==> config.mk <==
export PLATFORM = ihp-sg13g2
export DESIGN_NAME = mem_port_arbiter
export DESIGN_NICKNAME = d
export VERILOG_FILES = /design/src/rtl/mollusc_mem_pkg.sv /design/src/rtl/mem_arb_select.sv /design/src/rtl/mem_port_arbiter.sv
export SDC_FILE = /design/constraint.sdc
export NUM_CORES = 1
export LEC_CHECK = 0
export BUFFER_PORTS_ARGS = -buffer_cell sg13g2_buf_2
export CELL_PAD_IN_SITES_DETAIL_PLACEMENT = 1
export CELL_PAD_IN_SITES_GLOBAL_PLACEMENT = 2
export CORE_MARGIN = 25
export CORE_UTILIZATION = 36
export DETAILED_ROUTE_END_ITERATION = 8
export GPL_TIMING_DRIVEN = 0
export PLACE_DENSITY_LB_ADDON = 0.2
export SYNTH_ARGS = -nofsm -noshare
export SYNTH_HDL_FRONTEND = slang
export SYNTH_SLANG_ARGS = --single-unit
export TNS_END_PERCENT = 5
==> constraint.sdc <==
create_clock -name clk -period 2.25 [get_ports clk]
set_clock_uncertainty 0.1 [all_clocks]
set_input_delay 0.225 -clock clk [delete_from_list [all_inputs] [get_ports clk]]
set_output_delay 0.225 -clock clk [all_outputs]
set_load 0.005 [all_outputs]
==> src/rtl/mollusc_mem_pkg.sv <==
`default_nettype none
// ============================================================================
// Module      : mollusc_mem_pkg
// Description : Shared types and defaults for the memory-port arbiter slice.
// Revision    : 1.0 - initial release
// ============================================================================
package mollusc_mem_pkg;

    localparam int c_ADDR_W_DEFAULT = 32;
    localparam int c_DATA_W_DEFAULT = 32;
    localparam int c_STARVE_W       = 4;

    typedef enum logic [2:0] {
        ST_IDLE    = 3'd0,
        ST_ISSUE_I = 3'd1,
        ST_ISSUE_D = 3'd2,
        ST_WAIT_I  = 3'd3,
        ST_WAIT_D  = 3'd4
    } state_t;

endpackage
`default_nettype wire

==> src/rtl/mem_arb_select.sv <==
`default_nettype none
// ============================================================================
// Module      : mem_arb_select
// Description : Combinational D-over-I priority select with starvation guard.
// Revision    : 1.0 - initial release
// ============================================================================
module mem_arb_select
    import mollusc_mem_pkg::*;
#(
    parameter int STARVE_LIMIT = 4
) (
    input  logic [2:0]            state,
    input  logic                  i_req,
    input  logic                  i_flush,
    input  logic                  d_req,
    input  logic [c_STARVE_W-1:0] starve_cnt,
    output logic                  i_req_eff,
    output logic                  i_ack,
    output logic                  d_ack
);

    localparam logic [c_STARVE_W-1:0] c_LIMIT = c_STARVE_W'(STARVE_LIMIT);

    logic w_idle;

    assign w_idle    = (state == ST_IDLE);
    assign i_req_eff = i_req & ~i_flush;
    // D loses only when fetch has waited through STARVE_LIMIT data grants
    assign d_ack     = w_idle & d_req & (~i_req_eff | (starve_cnt < c_LIMIT));
    assign i_ack     = w_idle & i_req_eff & ~d_ack;

endmodule
`default_nettype wire

==> src/rtl/mem_port_arbiter.sv <==
`default_nettype none
// ============================================================================
// Module      : mem_port_arbiter
// Description : Shares one memory bus between fetch (I) and data (D) ports,
//               one transaction in flight, with fetch-flush response dropping.
// Revision    : 1.0 - initial release
// ============================================================================
module mem_port_arbiter
    import mollusc_mem_pkg::*;
#(
    parameter int ADDR_W       = c_ADDR_W_DEFAULT,
    parameter int DATA_W       = c_DATA_W_DEFAULT,
    parameter int STARVE_LIMIT = 4
) (
    input  logic              clk,
    input  logic              rst,
    input  logic              i_req,
    input  logic [ADDR_W-1:0] i_addr,
    input  logic              i_flush,
    output logic              i_ack,
    output logic              i_rvalid,
    output logic [DATA_W-1:0] i_rdata,
    input  logic              d_req,
    input  logic [ADDR_W-1:0] d_addr,
    input  logic              d_we,
    input  logic [DATA_W-1:0] d_wdata,
    output logic              d_ack,
    output logic              d_rvalid,
    output logic [DATA_W-1:0] d_rdata,
    output logic              bus_req,
    output logic [ADDR_W-1:0] bus_addr,
    output logic              bus_we,
    output logic [DATA_W-1:0] bus_wdata,
    input  logic              bus_accept,
    input  logic              bus_rvalid,
    input  logic [DATA_W-1:0] bus_rdata
);

    localparam logic [c_STARVE_W-1:0] c_LIMIT = c_STARVE_W'(STARVE_LIMIT);

    state_t                r_state;
    state_t                w_state_next;
    logic                  r_drop;
    logic [c_STARVE_W-1:0] r_starve_cnt;
    logic                  w_i_req_eff;

    mem_arb_select #(
        .STARVE_LIMIT (STARVE_LIMIT)
    ) u_select (
        .state      (r_state),
        .i_req      (i_req),
        .i_flush    (i_flush),
        .d_req      (d_req),
        .starve_cnt (r_starve_cnt),
        .i_req_eff  (w_i_req_eff),
        .i_ack      (i_ack),
        .d_ack      (d_ack)
    );

    always_ff @(posedge clk) begin
        if (rst) begin
            r_state <= ST_IDLE;
        end else begin
            r_state <= w_state_next;
        end
    end

    always_comb begin
        w_state_next = r_state;
        case (r_state)
            ST_IDLE: begin
                if (d_ack) begin
                    w_state_next = ST_ISSUE_D;
                end else if (i_ack) begin
                    w_state_next = ST_ISSUE_I;
                end
            end
            ST_ISSUE_I: if (bus_accept) w_state_next = ST_WAIT_I;
            ST_ISSUE_D: if (bus_accept) w_state_next = ST_WAIT_D;
            ST_WAIT_I:  if (bus_rvalid) w_state_next = ST_IDLE;
            ST_WAIT_D:  if (bus_rvalid) w_state_next = ST_IDLE;
            default:    w_state_next = ST_IDLE;
        endcase
    end

    always_ff @(posedge clk) begin
        if (rst) begin
            bus_req      <= 1'b0;
            bus_we       <= 1'b0;
            i_rvalid     <= 1'b0;
            d_rvalid     <= 1'b0;
            r_drop       <= 1'b0;
            r_starve_cnt <= '0;
        end else begin
            i_rvalid <= 1'b0;
            d_rvalid <= 1'b0;
            case (r_state)
                ST_IDLE: begin
                    if (d_ack) begin
                        bus_req <= 1'b1;
                        bus_we  <= d_we;
                        if (w_i_req_eff) begin
                            r_starve_cnt <= (r_starve_cnt < c_LIMIT) ? r_starve_cnt + 1'b1 : c_LIMIT;
                        end else begin
                            r_starve_cnt <= '0;
                        end
                    end else if (i_ack) begin
                        bus_req      <= 1'b1;
                        bus_we       <= 1'b0;
                        r_starve_cnt <= '0;
                        r_drop       <= 1'b0;
                    end
                end
                ST_ISSUE_I: begin
                    if (bus_accept) bus_req <= 1'b0;
                    if (i_flush)    r_drop  <= 1'b1;
                end
                ST_ISSUE_D: begin
                    if (bus_accept) bus_req <= 1'b0;
                end
                ST_WAIT_I: begin
                    // a flush arriving with the response still kills it
                    if (bus_rvalid) begin
                        i_rvalid <= ~(r_drop | i_flush);
                        r_drop   <= 1'b0;
                    end else if (i_flush) begin
                        r_drop <= 1'b1;
                    end
                end
                ST_WAIT_D: begin
                    if (bus_rvalid) d_rvalid <= 1'b1;
                end
                default: ;
            endcase
        end
    end

    always_ff @(posedge clk) begin
        if (rst) begin
            bus_addr  <= {ADDR_W{1'bx}};
            bus_wdata <= {DATA_W{1'bx}};
            i_rdata   <= {DATA_W{1'bx}};
            d_rdata   <= {DATA_W{1'bx}};
        end else begin
            if (d_ack) begin
                bus_addr  <= d_addr;
                bus_wdata <= d_wdata;
            end else if (i_ack) begin
                bus_addr  <= i_addr;
            end
            if (r_state == ST_WAIT_I && bus_rvalid) begin
                i_rdata <= bus_rdata;
            end
            if (r_state == ST_WAIT_D && bus_rvalid) begin
                d_rdata <= bus_we ? {DATA_W{1'bx}} : bus_rdata;
            end
        end
    end

endmodule
`default_nettype wire
==> run_results.csv, run 1 <==
group,metric,value,unit
power,p_per_area,472.8,nW/um2
detailed_routing,metal4RoutedLength,177,um
worst_setup_path,end_kind,"register",
placed_design,routabilityCongestion,0.6071,
clock_network,path_clk_slew,0.03,ns
cells_and_area,diodes,0,
cells_and_area,multi_input_area,3460,um2
worst_setup_path,crit_type,"in -> reg",
placed_design,dp.cells,813,
clock_network,insertion_delay,0.37,ns
sta,fin_crit_sh,88.16,%
placed_design,placed_area,14190,um2
yosys,synthDominantCellAreaShare,64.10,%
detailed_routing,drc,0,
die,die_area,49190,um2
yosys,synth_comb_area_leader,"multiplexers",
yosys,netlist_instances,388,
placed_design,pre_cts_slack,0.2383,ns
cells_and_area,syn_to_final_growth,58.86,%
yosys,synth_compound_area_share,1.229,%
yosys,synth_area,10620,um2
sta,setup_viol,0,
cells_and_area,finalNonFillerCells,942,
worst_setup_path,path_max_fanout,8,
yosys,synth_simple_gate_area_share,3.706,%
sta,layout_min_cycle_time,1.984,ns
cells_and_area,fin_area,16880,um2
worst_setup_path,cp.required,2.39,ns
clock_network,cts_tree,"done",
die,fp.dieH,221.8,um
clock_network,htree_levels,5,
global_route,grt_usage,8.255,%
detailed_routing,viasPerCell,4.859,
power,ir_worst_vdd,0.008586,V
yosys,yosysSeqAreaShare,64.10,%
die,ios,270,
sta,final_hold_viol_count,0,
die,nWellTaps,0,
sta,slew_headroom,89.78,%
outcome,violations,"max-fanout violations",
yosys,ys_warn_count,1,
global_route,grt_pass1_wl,43.74,mm
sta,drv_fanout,1,
hold_path,hold_path.class,"in -> reg",
placed_design,port_buffers,268,
yosys,synth-seq-cells,139,
cells_and_area,nets,1069,
detailed_routing,routed-wl-metal3,13.51,mm
yosys,syn_area_per_cell,27.38,um2
clock_network,cts_root_buffer,"buf_8",
detailed_routing,dr.pass1.iters,4,
cells_and_area,drive_above_1_share,36.52,%
sta,fin_setup_tns,0,ns
cells_and_area,seqCellArea,6809,um2
yosys,synth_area_leaders,"dfrbpq_1 64%, mux2_1 27%, buf_2 1.0%",
sta,finalMaxSlewViolations,0,
worst_setup_path,worstPathArrival,2.13,ns
flow_run,drv_cap,0,
sta,worst_slew_pin_slew,0.2562,ns
global_route,antenna_found_initial,0,
power,p_leak,831.6,nW
yosys,synth-xor-area-share,0.1366,%
cells_and_area,fillers,1751,
detailed_routing,wl_metal2,16.71,mm
worst_setup_path,cp-start-kind,"input pin",
sta,layout_setup_ws,0.2663,ns
yosys,synth_largest_area_cell,"dfrbpq_1",
yosys,synth_ff_type,"dfrbpq_1",
detailed_routing,wl_per_cell,32.27,um
detailed_routing,drtIter0Drc,148,
global_route,grt_max_degree,17,
yosys,synth.area.mux_share,27.50,%
sta,fmax,504.1,MHz
clock_network,clock_path_buffers,3,
die,dieWidth,221.8,um
yosys,synth_most_common_cell,"mux2_1",
die,rows,45,
die,core_area,29070,um2
global_route,grt_pass1_vias,5304,
sta,rsz0062_at_grt,"no",
detailed_routing,wl,30.40,mm
placed_design,dp_hpwl,23.27,mm
clock_network,numClockSinks,139,
detailed_routing,vias,4577,
detailed_routing,antenna_left,0,
yosys,synth_common_cells,"161 x mux2_1, 139 x dfrbpq_1, 12 x buf_2",
global_route,grt_overflow,0,
outcome,outcome,"complete, but fails checks",
die,start_util,36.55,%
yosys,ys_types,29,
clock_network,numCtsBuffers,49,
## cells by family (layout without fill, tap and decap cells)
group                  count (synthesis)  after routing
multiplexers                         161            161
flip-flops                           139            139
AO/OA/AOI/OAI                         13             13
AND/OR/NAND/NOR                       43             43
buffers and inverters                 30            446
other                                  1            139
XOR/XNOR                               1              1
## cell type report
type,count,share of cell area [%]
sequential,139,40.35
timing repair buffer,356,21.85
multi-input combinational,218,20.50
clock buffer,49,8.913
tie,139,5.978
buffer,25,1.892
clock inverter,11,0.3548
inverter,5,0.1613
## critical path, cell delays in order
cell	delay (ns)
dlygate4sd3_1	0.37
buf_2	0.10
nor2b_2	0.11
a21oi_2	0.12
and2_1	0.11
buf_8	0.08
buf_1	0.18
nor2_2	0.25
buf_8	0.14
buf_1	0.23
mux2_1	0.22
## through the flow
stage	hold WS, ns	utilization, %	total power (W)
3_5_place_dp	0.1658	48.83	0.004910
4_1_cts	0.02257	58.03	0.008023
6_report	0.04602	58.06	0.007978
3_3_place_gp	0.1495	48.36	0.004863
2_1_floorplan	0.1377	-	0.004374
5_1_grt	0.02026	58.06	0.008281
## cell usage in the layout, fill, tap and decap left out, drive strengths merged, types with 2 or more instances in the layout
cell type / instances
a21oi: 7
buf: 362
dfrbpq: 139
dlygate4sd3: 68
inv: 16
mux2: 161
nand2: 6
nand3: 2
nor2: 12
nor2b: 8
nor3: 5
nor4: 4
o21ai: 4
tiehi: 139
## metal layers
metal   global-route usage [%]  share of wire [%]  up-vias
Metal1                       -                  -     2456
Metal2                   20.78                 55     2096
Metal3                   13.01                 44       25
Metal4                 0.06338               0.58        0
Metal5                       0                  0        -
## where the power goes
group	internal, W	switching, W
sequential	0.00374	0.000123
clock	0.00212	0.000887
combinational	0.000666	0.000441
## final timing paths
path | start | endpoint | slack [ns] | depth (start not counted)
hold / removal | d_addr[13] | bus_addr[13] | 0.05 | 3
setup / recovery | i_flush | bus_wdata[26] | 0.27 | 11
setup reg to reg | r_state[2] | bus_addr[4] | 0.28 | 10
hold reg to reg | r_drop | i_rvalid | 0.17 | 1
## sequential cells by signal, indices dropped and copies added (netlist names), 3 cells and up
register / flops
d_rdata: 32
r_starve_cnt: 3
i_rdata: 32
bus_wdata: 32
bus_addr: 32
r_state: 3
## what timing repair did
item                                   4_1_cts  5_1_grt
endpoints found under the hold margin      101        0
gates resized for setup                      0        0
hold buffers                                68        0
setup buffers                                0        0
(Power assumes the default switching activity.)
==> inputs of run 2 (changes only) <==
--- a/config.mk
+++ b/config.mk
@@ -9,11 +9,12 @@
 export CELL_PAD_IN_SITES_DETAIL_PLACEMENT = 1
 export CELL_PAD_IN_SITES_GLOBAL_PLACEMENT = 2
 export CORE_MARGIN = 25
-export CORE_UTILIZATION = 36
+export CORE_UTILIZATION = 30
 export DETAILED_ROUTE_END_ITERATION = 8
 export GPL_TIMING_DRIVEN = 0
 export PLACE_DENSITY_LB_ADDON = 0.2
 export SYNTH_ARGS = -nofsm -noshare
 export SYNTH_HDL_FRONTEND = slang
+export SYNTH_HIERARCHICAL = 1
 export SYNTH_SLANG_ARGS = --single-unit
 export TNS_END_PERCENT = 5
==> constraint.sdc (replaced) <==
create_clock -name clk -period 1.6 [get_ports clk]
set_clock_uncertainty 0.1 [all_clocks]
set_input_delay 0.16 -clock clk [delete_from_list [all_inputs] [get_ports clk]]
set_output_delay 0.16 -clock clk [all_outputs]
set_load 0.005 [all_outputs]
==> run 2 against run 1 <==
- the flow still finishes with violations (max-fanout violations)
- combinational power increased by 150%
- largest cell class unchanged
- design area up 9.5%
- sequential share of layout area down 3.5 points
- clock-buffer cell count unchanged
- sequential cell count did not move
- die area rose by 17%
- setup slack got worse by 0.17 ns
- global-route usage shrank 0.19 points
- first-iteration DRC count rose by 59%
- sequential power up 53%
- wire length grew 16%
- register-to-register slack got worse by 0.19 ns
==> run_results.csv, run 2 <==
group,metric,value,unit
sta,setup_viol,0,
die,core_area,35120,um2
sta,layout_min_cycle_time,1.505,ns
clock_network,path_clk_slew,0.03,ns
placed_design,routabilityCongestion,0.5953,
flow_run,drv_cap,0,
hold_path,worstHoldStart,"i_req",
clock_network,htree_levels,5,
sta,worst_slew_pin_slew,0.2333,ns
cells_and_area,layout_commonest_cell,"buf_2",
global_route,grt_usage,8.060,%
cells_and_area,syn_to_final_growth,70.48,%
sta,fmax,664.4,MHz
sta,rsz0062_at_grt,"no",
yosys,yosysSeqAreaShare,62.80,%
clock_network,insertion_delay,0.36,ns
worst_setup_path,cpMaxStageDelayCell,"mux2_1",
global_route,antenna_found_initial,0,
clock_network,numCtsBuffers,49,
clock_network,clock_path_buffers,3,
worst_setup_path,r2r_setup_slack,0.09,ns
yosys,synth_most_common_cell,"dfrbpq_1",
detailed_routing,dr.pass1.iters,4,
worst_setup_path,end_kind,"register",
yosys,ys_warn_count,4,
power,p_leak,1122,nW
yosys,synthDominantCellAreaShare,62.80,%
yosys,syn_area_per_cell,23.47,um2
worst_setup_path,cp_top_family,"buffers and inverters",
placed_design,pre_cts_slack,-0.4216,ns
detailed_routing,drtIter0Drc,236,
global_route,metal3_usage,12.71,%
detailed_routing,vias,5450,
worst_setup_path,path_max_fanout,8,
worst_setup_path,cp_cell_sequence,"buf_16 > buf_2 > nor2_1 > nand3_1 > nand2b_1 > buf_4 > buf_8 > buf_1 > mux2_1",
cells_and_area,mostFrequentLayoutCells,"288 x buf_2, 139 x tiehi, 135 x dfrbpq_1, 135 x dlygate4sd3_1, 97 x mux2_1",
yosys,ys_types,29,
outcome,violations,"max-fanout violations",
placed_design,port_buffers,268,
sta,layout_setup_ws,0.09486,ns
sta,fin_setup_tns,0,ns
outcome,outcome,"complete, but fails checks",
global_route,grt_pass1_wl,51.27,mm
hold_path,hold_path.class,"in -> reg",
detailed_routing,viasPerCell,4.973,
detailed_routing,wl_per_cell,32.20,um
die,start_util,30.88,%
worst_setup_path,rr_worst_depth,9,
global_route,grt_max_degree,17,
die,rows,49,
yosys,synth_largest_area_cell,"dfrbpq_1",
worst_setup_path,r2r-start,"r_state[0]",
worst_setup_path,crit_type,"reg -> reg",
placed_design,dp_hpwl,25.48,mm
cells_and_area,nets,1223,
detailed_routing,drc,0,
worst_setup_path,reg2reg_to,"d_rdata[16]",
power,p_per_area,698.9,nW/um2
die,fp.dieH,240.1,um
sta,final_hold_viol_count,0,
global_route,grt_util_metal2,19.93,%
yosys,synth_common_cells,"139 x dfrbpq_1, 97 x mux2_1, 38 x nand2_1",
detailed_routing,wl,35.29,mm
sta,slew_headroom,90.70,%
hold_path,hold_end,"r_starve_cnt[2]",
hold_path,min_path_cells,5,
clock_network,cts_root_buffer,"buf_8",
global_route,grt_overflow,0,
yosys,synth_ff_type,"dfrbpq_1",
yosys,synth_area,10840,um2
worst_setup_path,worstPathArrival,1.66,ns
worst_setup_path,crit_buf_inv,5,
global_route,busiest_layer,"Metal2",
cells_and_area,drive_above_1_share,34.49,%
cells_and_area,post-route-util,52.64,%
clock_network,cts_tree,"done",
sta,finalMaxSlewViolations,0,
worst_setup_path,cp-start-kind,"register",
die,die_area,57650,um2
clock_network,numClockSinks,139,
die,ios,270,
yosys,netlist_instances,462,
die,nWellTaps,0,
cells_and_area,diodes,0,
detailed_routing,antenna_left,0,
power,ir_worst_vdd,0.008752,V
power,finalPower,0.01292,W
die,dieWidth,240.1,um
sta,hold_ws,0.09943,ns
yosys,synth-seq-cells,139,
worst_setup_path,cp.required,1.75,ns
worst_setup_path,slowest_delay,0.22,ns
sta,fin_crit_sh,94.07,%
sta,drv_fanout,1,
global_route,use_metal4,0.3817,%
worst_setup_path,crit_start,"r_state[0]",
cells_and_area,fillers,2206,
yosys,synth_area_leaders,"dfrbpq_1 63%, mux2_1 16%, a21oi_1 3.0%",
global_route,grt_pass1_vias,6150,
[run 2: cell count changes after synthesis, sizes merged, moves of 2 or more]
cell / delta
nor2: -2
nor3: +2
nand2: +32
a21oi: +29
nand3: +4
nor2b: +30
o21ai: +29
and3: +2
nand2b: +4
buf: +6
inv: -2
a22oi: +3
mux2: -64
[run 2: worst max path at each step]
stage	end	slack (ns)	cells after the start
5_1_grt	bus_addr[25]	0.008	14
2_1_floorplan	bus_addr[11]	0.39	7
6_report	d_rdata[16]	0.09	9
3_3_place_gp	bus_addr[11]	0.15	7
4_1_cts	bus_addr[5]	0.0002	14
3_5_place_dp	bus_addr[29]	-0.42	10
[run 2: per-stage QoR]
stage          std cells  area (um2)
2_1_floorplan        600       11840
3_3_place_gp         868       14280
3_5_place_dp         896       14480
4_1_cts             1093       18360
5_1_grt             1096       18490
6_report            1096       18490
[run 2: metal layers]
layer	part of all wire, %	wire, um
Metal5	0	0
Metal4	1.8	618
Metal3	44	15530
Metal2	54	19140
[run 2: cells by family (layout without fill, tap and decap cells)]
kind of cell	after synthesis	in the layout	synth area share [%]
DFF	139	139	62.80
and+or+nand+nor	114	114	9.204
muxes	97	97	16.23
AOI/OAI and AO/OA	75	75	6.441
buffers and inverters	34	530	5.054
other	2	140	0.1339
xor gates and xnor gates	1	1	0.1339
[run 2: tightest hold or removal path, stage by stage]
cell,delay [ns]
buf_2,0.06
nor2b_2,0.08
buf_1,0.06
nand2_1,0.07
a221oi_1,0.08
[run 2: power breakdown]
group | internal (W) | switching, W | total (W)
registers | 0.00564 | 0.000274 | 0.00592
clock network | 0.00298 | 0.00129 | 0.00428
logic | 0.00152 | 0.00121 | 0.00272
[run 2: repair_timing]
item                                    in CTS  in global routing
hold endpoints to repair                   134                  0
endpoints found under the setup margin     106                 56
gates cloned                                 0                  0
setup buffers                                2                  3
gates resized for setup                     31                 17
hold buffers                               135                  0
pin swaps                                    2                  4
[run 2: final cells by class]
cell class / count / area [um2] / area share, %
buffer: 31 / 567.9 / 3.072
clock buffer: 49 / 1504 / 8.137
clock inverter: 11 / 59.88 / 0.3239
inverter: 3 / 16.33 / 0.08834
multi-input combinational: 287 / 3478 / 18.82
sequential: 139 / 6817 / 36.88
tie: 140 / 1016 / 5.497
timing repair buffer: 436 / 5026 / 27.19
==> inputs of run 3 (changes only) <==
--- a/config.mk
+++ b/config.mk
@@ -9,7 +9,7 @@
 export CELL_PAD_IN_SITES_DETAIL_PLACEMENT = 1
 export CELL_PAD_IN_SITES_GLOBAL_PLACEMENT = 2
 export CORE_MARGIN = 25
-export CORE_UTILIZATION = 30
+export CORE_UTILIZATION = 35
 export DETAILED_ROUTE_END_ITERATION = 8
 export GPL_TIMING_DRIVEN = 0
 export PLACE_DENSITY_LB_ADDON = 0.2
==> constraint.sdc (replaced) <==
create_clock -name clk -period 1.8 [get_ports clk]
set_clock_uncertainty 0.1 [all_clocks]
set_input_delay 0.18 -clock clk [delete_from_list [all_inputs] [get_ports clk]]
set_output_delay 0.18 -clock clk [all_outputs]
set_load 0.005 [all_outputs]
==> run 3 against run 2 <==
- the flow still finishes with violations (max-fanout violations)
- core utilization rose by 7.5 points
- sequential share of layout area rose by 0.30 points
- register-to-register slack better by 0.04 ns
- setup slack better by 0.040 ns
- via count up 0.75%
- combinational power shrank 14%
- wire length up 1.4%
- first-iteration DRC count is 25% higher
- highest routed layer unchanged
- sequential power decreased by 11%
==> run_results.csv, run 3 (synthesized netlist as in run 2, its figures left out) <==
group,metric,value,unit
detailed_routing,metal4RoutedLength,1.064,mm
clock_network,clock_path_buffers,3,
power,p_clk_share,33.4,%
worst_setup_path,crit_start,"r_starve_cnt[2]",
cells_and_area,nets,1219,
worst_setup_path,end_kind,"register",
placed_design,pre_cts_slack,-0.1380,ns
sta,worst_slew_pin_slew,0.2677,ns
outcome,outcome,"complete, but fails checks",
placed_design,dp.cells,896,
worst_setup_path,crit_buf_inv,4,
power,ir_worst_vdd,0.005757,V
cells_and_area,diodes,0,
die,start_util,35.59,%
sta,fmax,600.4,MHz
worst_setup_path,cp.required,1.95,ns
cells_and_area,drive_above_1_share,33.33,%
sta,rsz0062_at_grt,"no",
detailed_routing,wl_per_cell,32.76,um
worst_setup_path,slowest_delay,0.23,ns
sta,drv_fanout,1,
sta,finalMaxSlewViolations,0,
power,p_leak,829.2,nW
detailed_routing,drc,0,
sta,slew_headroom,89.32,%
outcome,violations,"max-fanout violations",
cells_and_area,mostFrequentLayoutCells,"291 x buf_2, 139 x dfrbpq_1, 139 x tiehi",
hold_path,worstHoldStart,"d_req",
worst_setup_path,crit_type,"reg -> reg",
power,switching_share,21.83,%
die,fp.dieH,226.0,um
hold_path,hold_path.class,"in -> reg",
worst_setup_path,cp_cell_sequence,"nor2_2 > nand2b_1 > and3_1 > buf_8 > buf_2 > nor2_2 > buf_2 > buf_1 > mux2_1",
die,rows,46,
worst_setup_path,cp_top_family,"buffers and inverters",
detailed_routing,dr.pass1.iters,4,
die,core_area,30460,um2
worst_setup_path,path_max_fanout,8,
placed_design,routabilityCongestion,0.6036,
clock_network,cts_root_buffer,"buf_8",
detailed_routing,antenna_left,0,
sta,fin_crit_sh,92.53,%
worst_setup_path,cp-start-kind,"register",
global_route,grt_overflow,0,
global_route,grt_max_degree,17,
cells_and_area,fin_area,18310,um2
sta,fin_setup_tns,0,ns
clock_network,path_clk_slew,0.03,ns
clock_network,cts_tree,"done",
sta,final_hold_viol_count,0,
placed_design,port_buffers,268,
global_route,grt_usage,9.241,%
detailed_routing,routed-wl-metal3,14.88,mm
sta,layout_setup_ws,0.1344,ns
detailed_routing,wl_metal2,19.82,mm
detailed_routing,vias,5491,
sta,layout_min_cycle_time,1.666,ns
detailed_routing,drtIter0Drc,296,
die,nWellTaps,0,
placed_design,placed_area,14480,um2
power,internal_power,0.008937,W
placed_design,dp_hpwl,25.27,mm
global_route,grt_pass1_wl,51.52,mm
cells_and_area,syn_to_final_growth,68.91,%
power,seqPwrFrac,46.0,%
worst_setup_path,r2r-start,"r_starve_cnt[2]",
clock_network,htree_levels,5,
global_route,grt_pass1_vias,6150,
die,die_area,51080,um2
worst_setup_path,worstPathArrival,1.81,ns
worst_setup_path,cpMaxStageDelayCell,"buf_1",
detailed_routing,viasPerCell,5.028,
detailed_routing,wl,35.77,mm
cells_and_area,layout_commonest_cell,"buf_2",
global_route,antenna_found_initial,0,
cells_and_area,finalNonFillerCells,1092,
sta,setup_viol,0,
power,p_comb_share,20.6,%
power,p_per_area,624.3,nW/um2
die,dieWidth,226.0,um
clock_network,insertion_delay,0.37,ns
die,ios,270,
cells_and_area,post-route-util,60.12,%
flow_run,drv_cap,0,
power,p_switching,0.002496,W
clock_network,numClockSinks,139,
clock_network,numCtsBuffers,49,
-- run 3: cell count changes in the layout (fill, tap and decap cells not counted), moves of 3 or more --
cell	change
buf_8	-6
buf_1	+4
buf_4	-6
dfrbpq_2	-4
dfrbpq_1	+4
buf_2	+3
-- run 3: power groups by stage --
stage          Sequential [W]  Clock, W  Combinational (W)
4_1_cts               0.00525   0.00386            0.00230
5_1_grt               0.00531   0.00404            0.00257
2_1_floorplan         0.00524         0            0.00103
6_report              0.00526   0.00382            0.00235
3_3_place_gp          0.00525         0            0.00196
3_5_place_dp          0.00528         0            0.00208
-- run 3: worst paths after layout --
check | endpoint | slack [ns] | cells after the start
worst max-delay path | bus_wdata[13] | 0.13 | 9
worst min-delay path | r_starve_cnt[2] | 0.13 | 5
worst max register to register | bus_wdata[13] | 0.13 | 9
worst min register to register | bus_addr[1] | 0.19 | 2
-- run 3: layer usage --
metal	share of wire, %	vias to the layer above	track usage [%]
Metal1	-	2830	-
Metal2	55	2565	24.01
Metal3	42	96	13.69
Metal4	3.0	0	0.4281
Metal5	0	-	0
-- run 3: metrics by stage --
stage               hold WS [ns]  total power (W)
floorplan                 0.1385         0.006278
global placement          0.1513         0.007208
detailed placement        0.1502         0.007360
CTS                       0.1110          0.01141
global route              0.1358          0.01192
finish                    0.1345          0.01143
-- run 3: repair_timing --
action,CTS,global route
pin swaps,0,1
gates cloned,0,0
endpoints found under the hold margin,135,0
setup buffers,0,0
gates resized for setup,3,14
setup endpoints to repair,22,51
hold buffers,136,0
-- run 3: area by class of cell --
type / instances / area, um2
plain buffers: 31 / 546.1
clock buffers: 49 / 1504
clock inverters: 11 / 59.88
fillers: 1883 / 12150
inverters: 3 / 16.33
multi-input cells: 287 / 3471
flip-flops and latches: 139 / 6809
tie cells: 140 / 1016
repair buffers: 432 / 4892
-- run 3: worst register-to-register path: stages (launching register included) --
cell,delay (ns)
dfrbpq_1,0.21
nor2_2,0.06
nand2b_1,0.08
and3_1,0.11
buf_8,0.08
buf_2,0.12
nor2_2,0.18
buf_2,0.15
buf_1,0.23
mux2_1,0.22
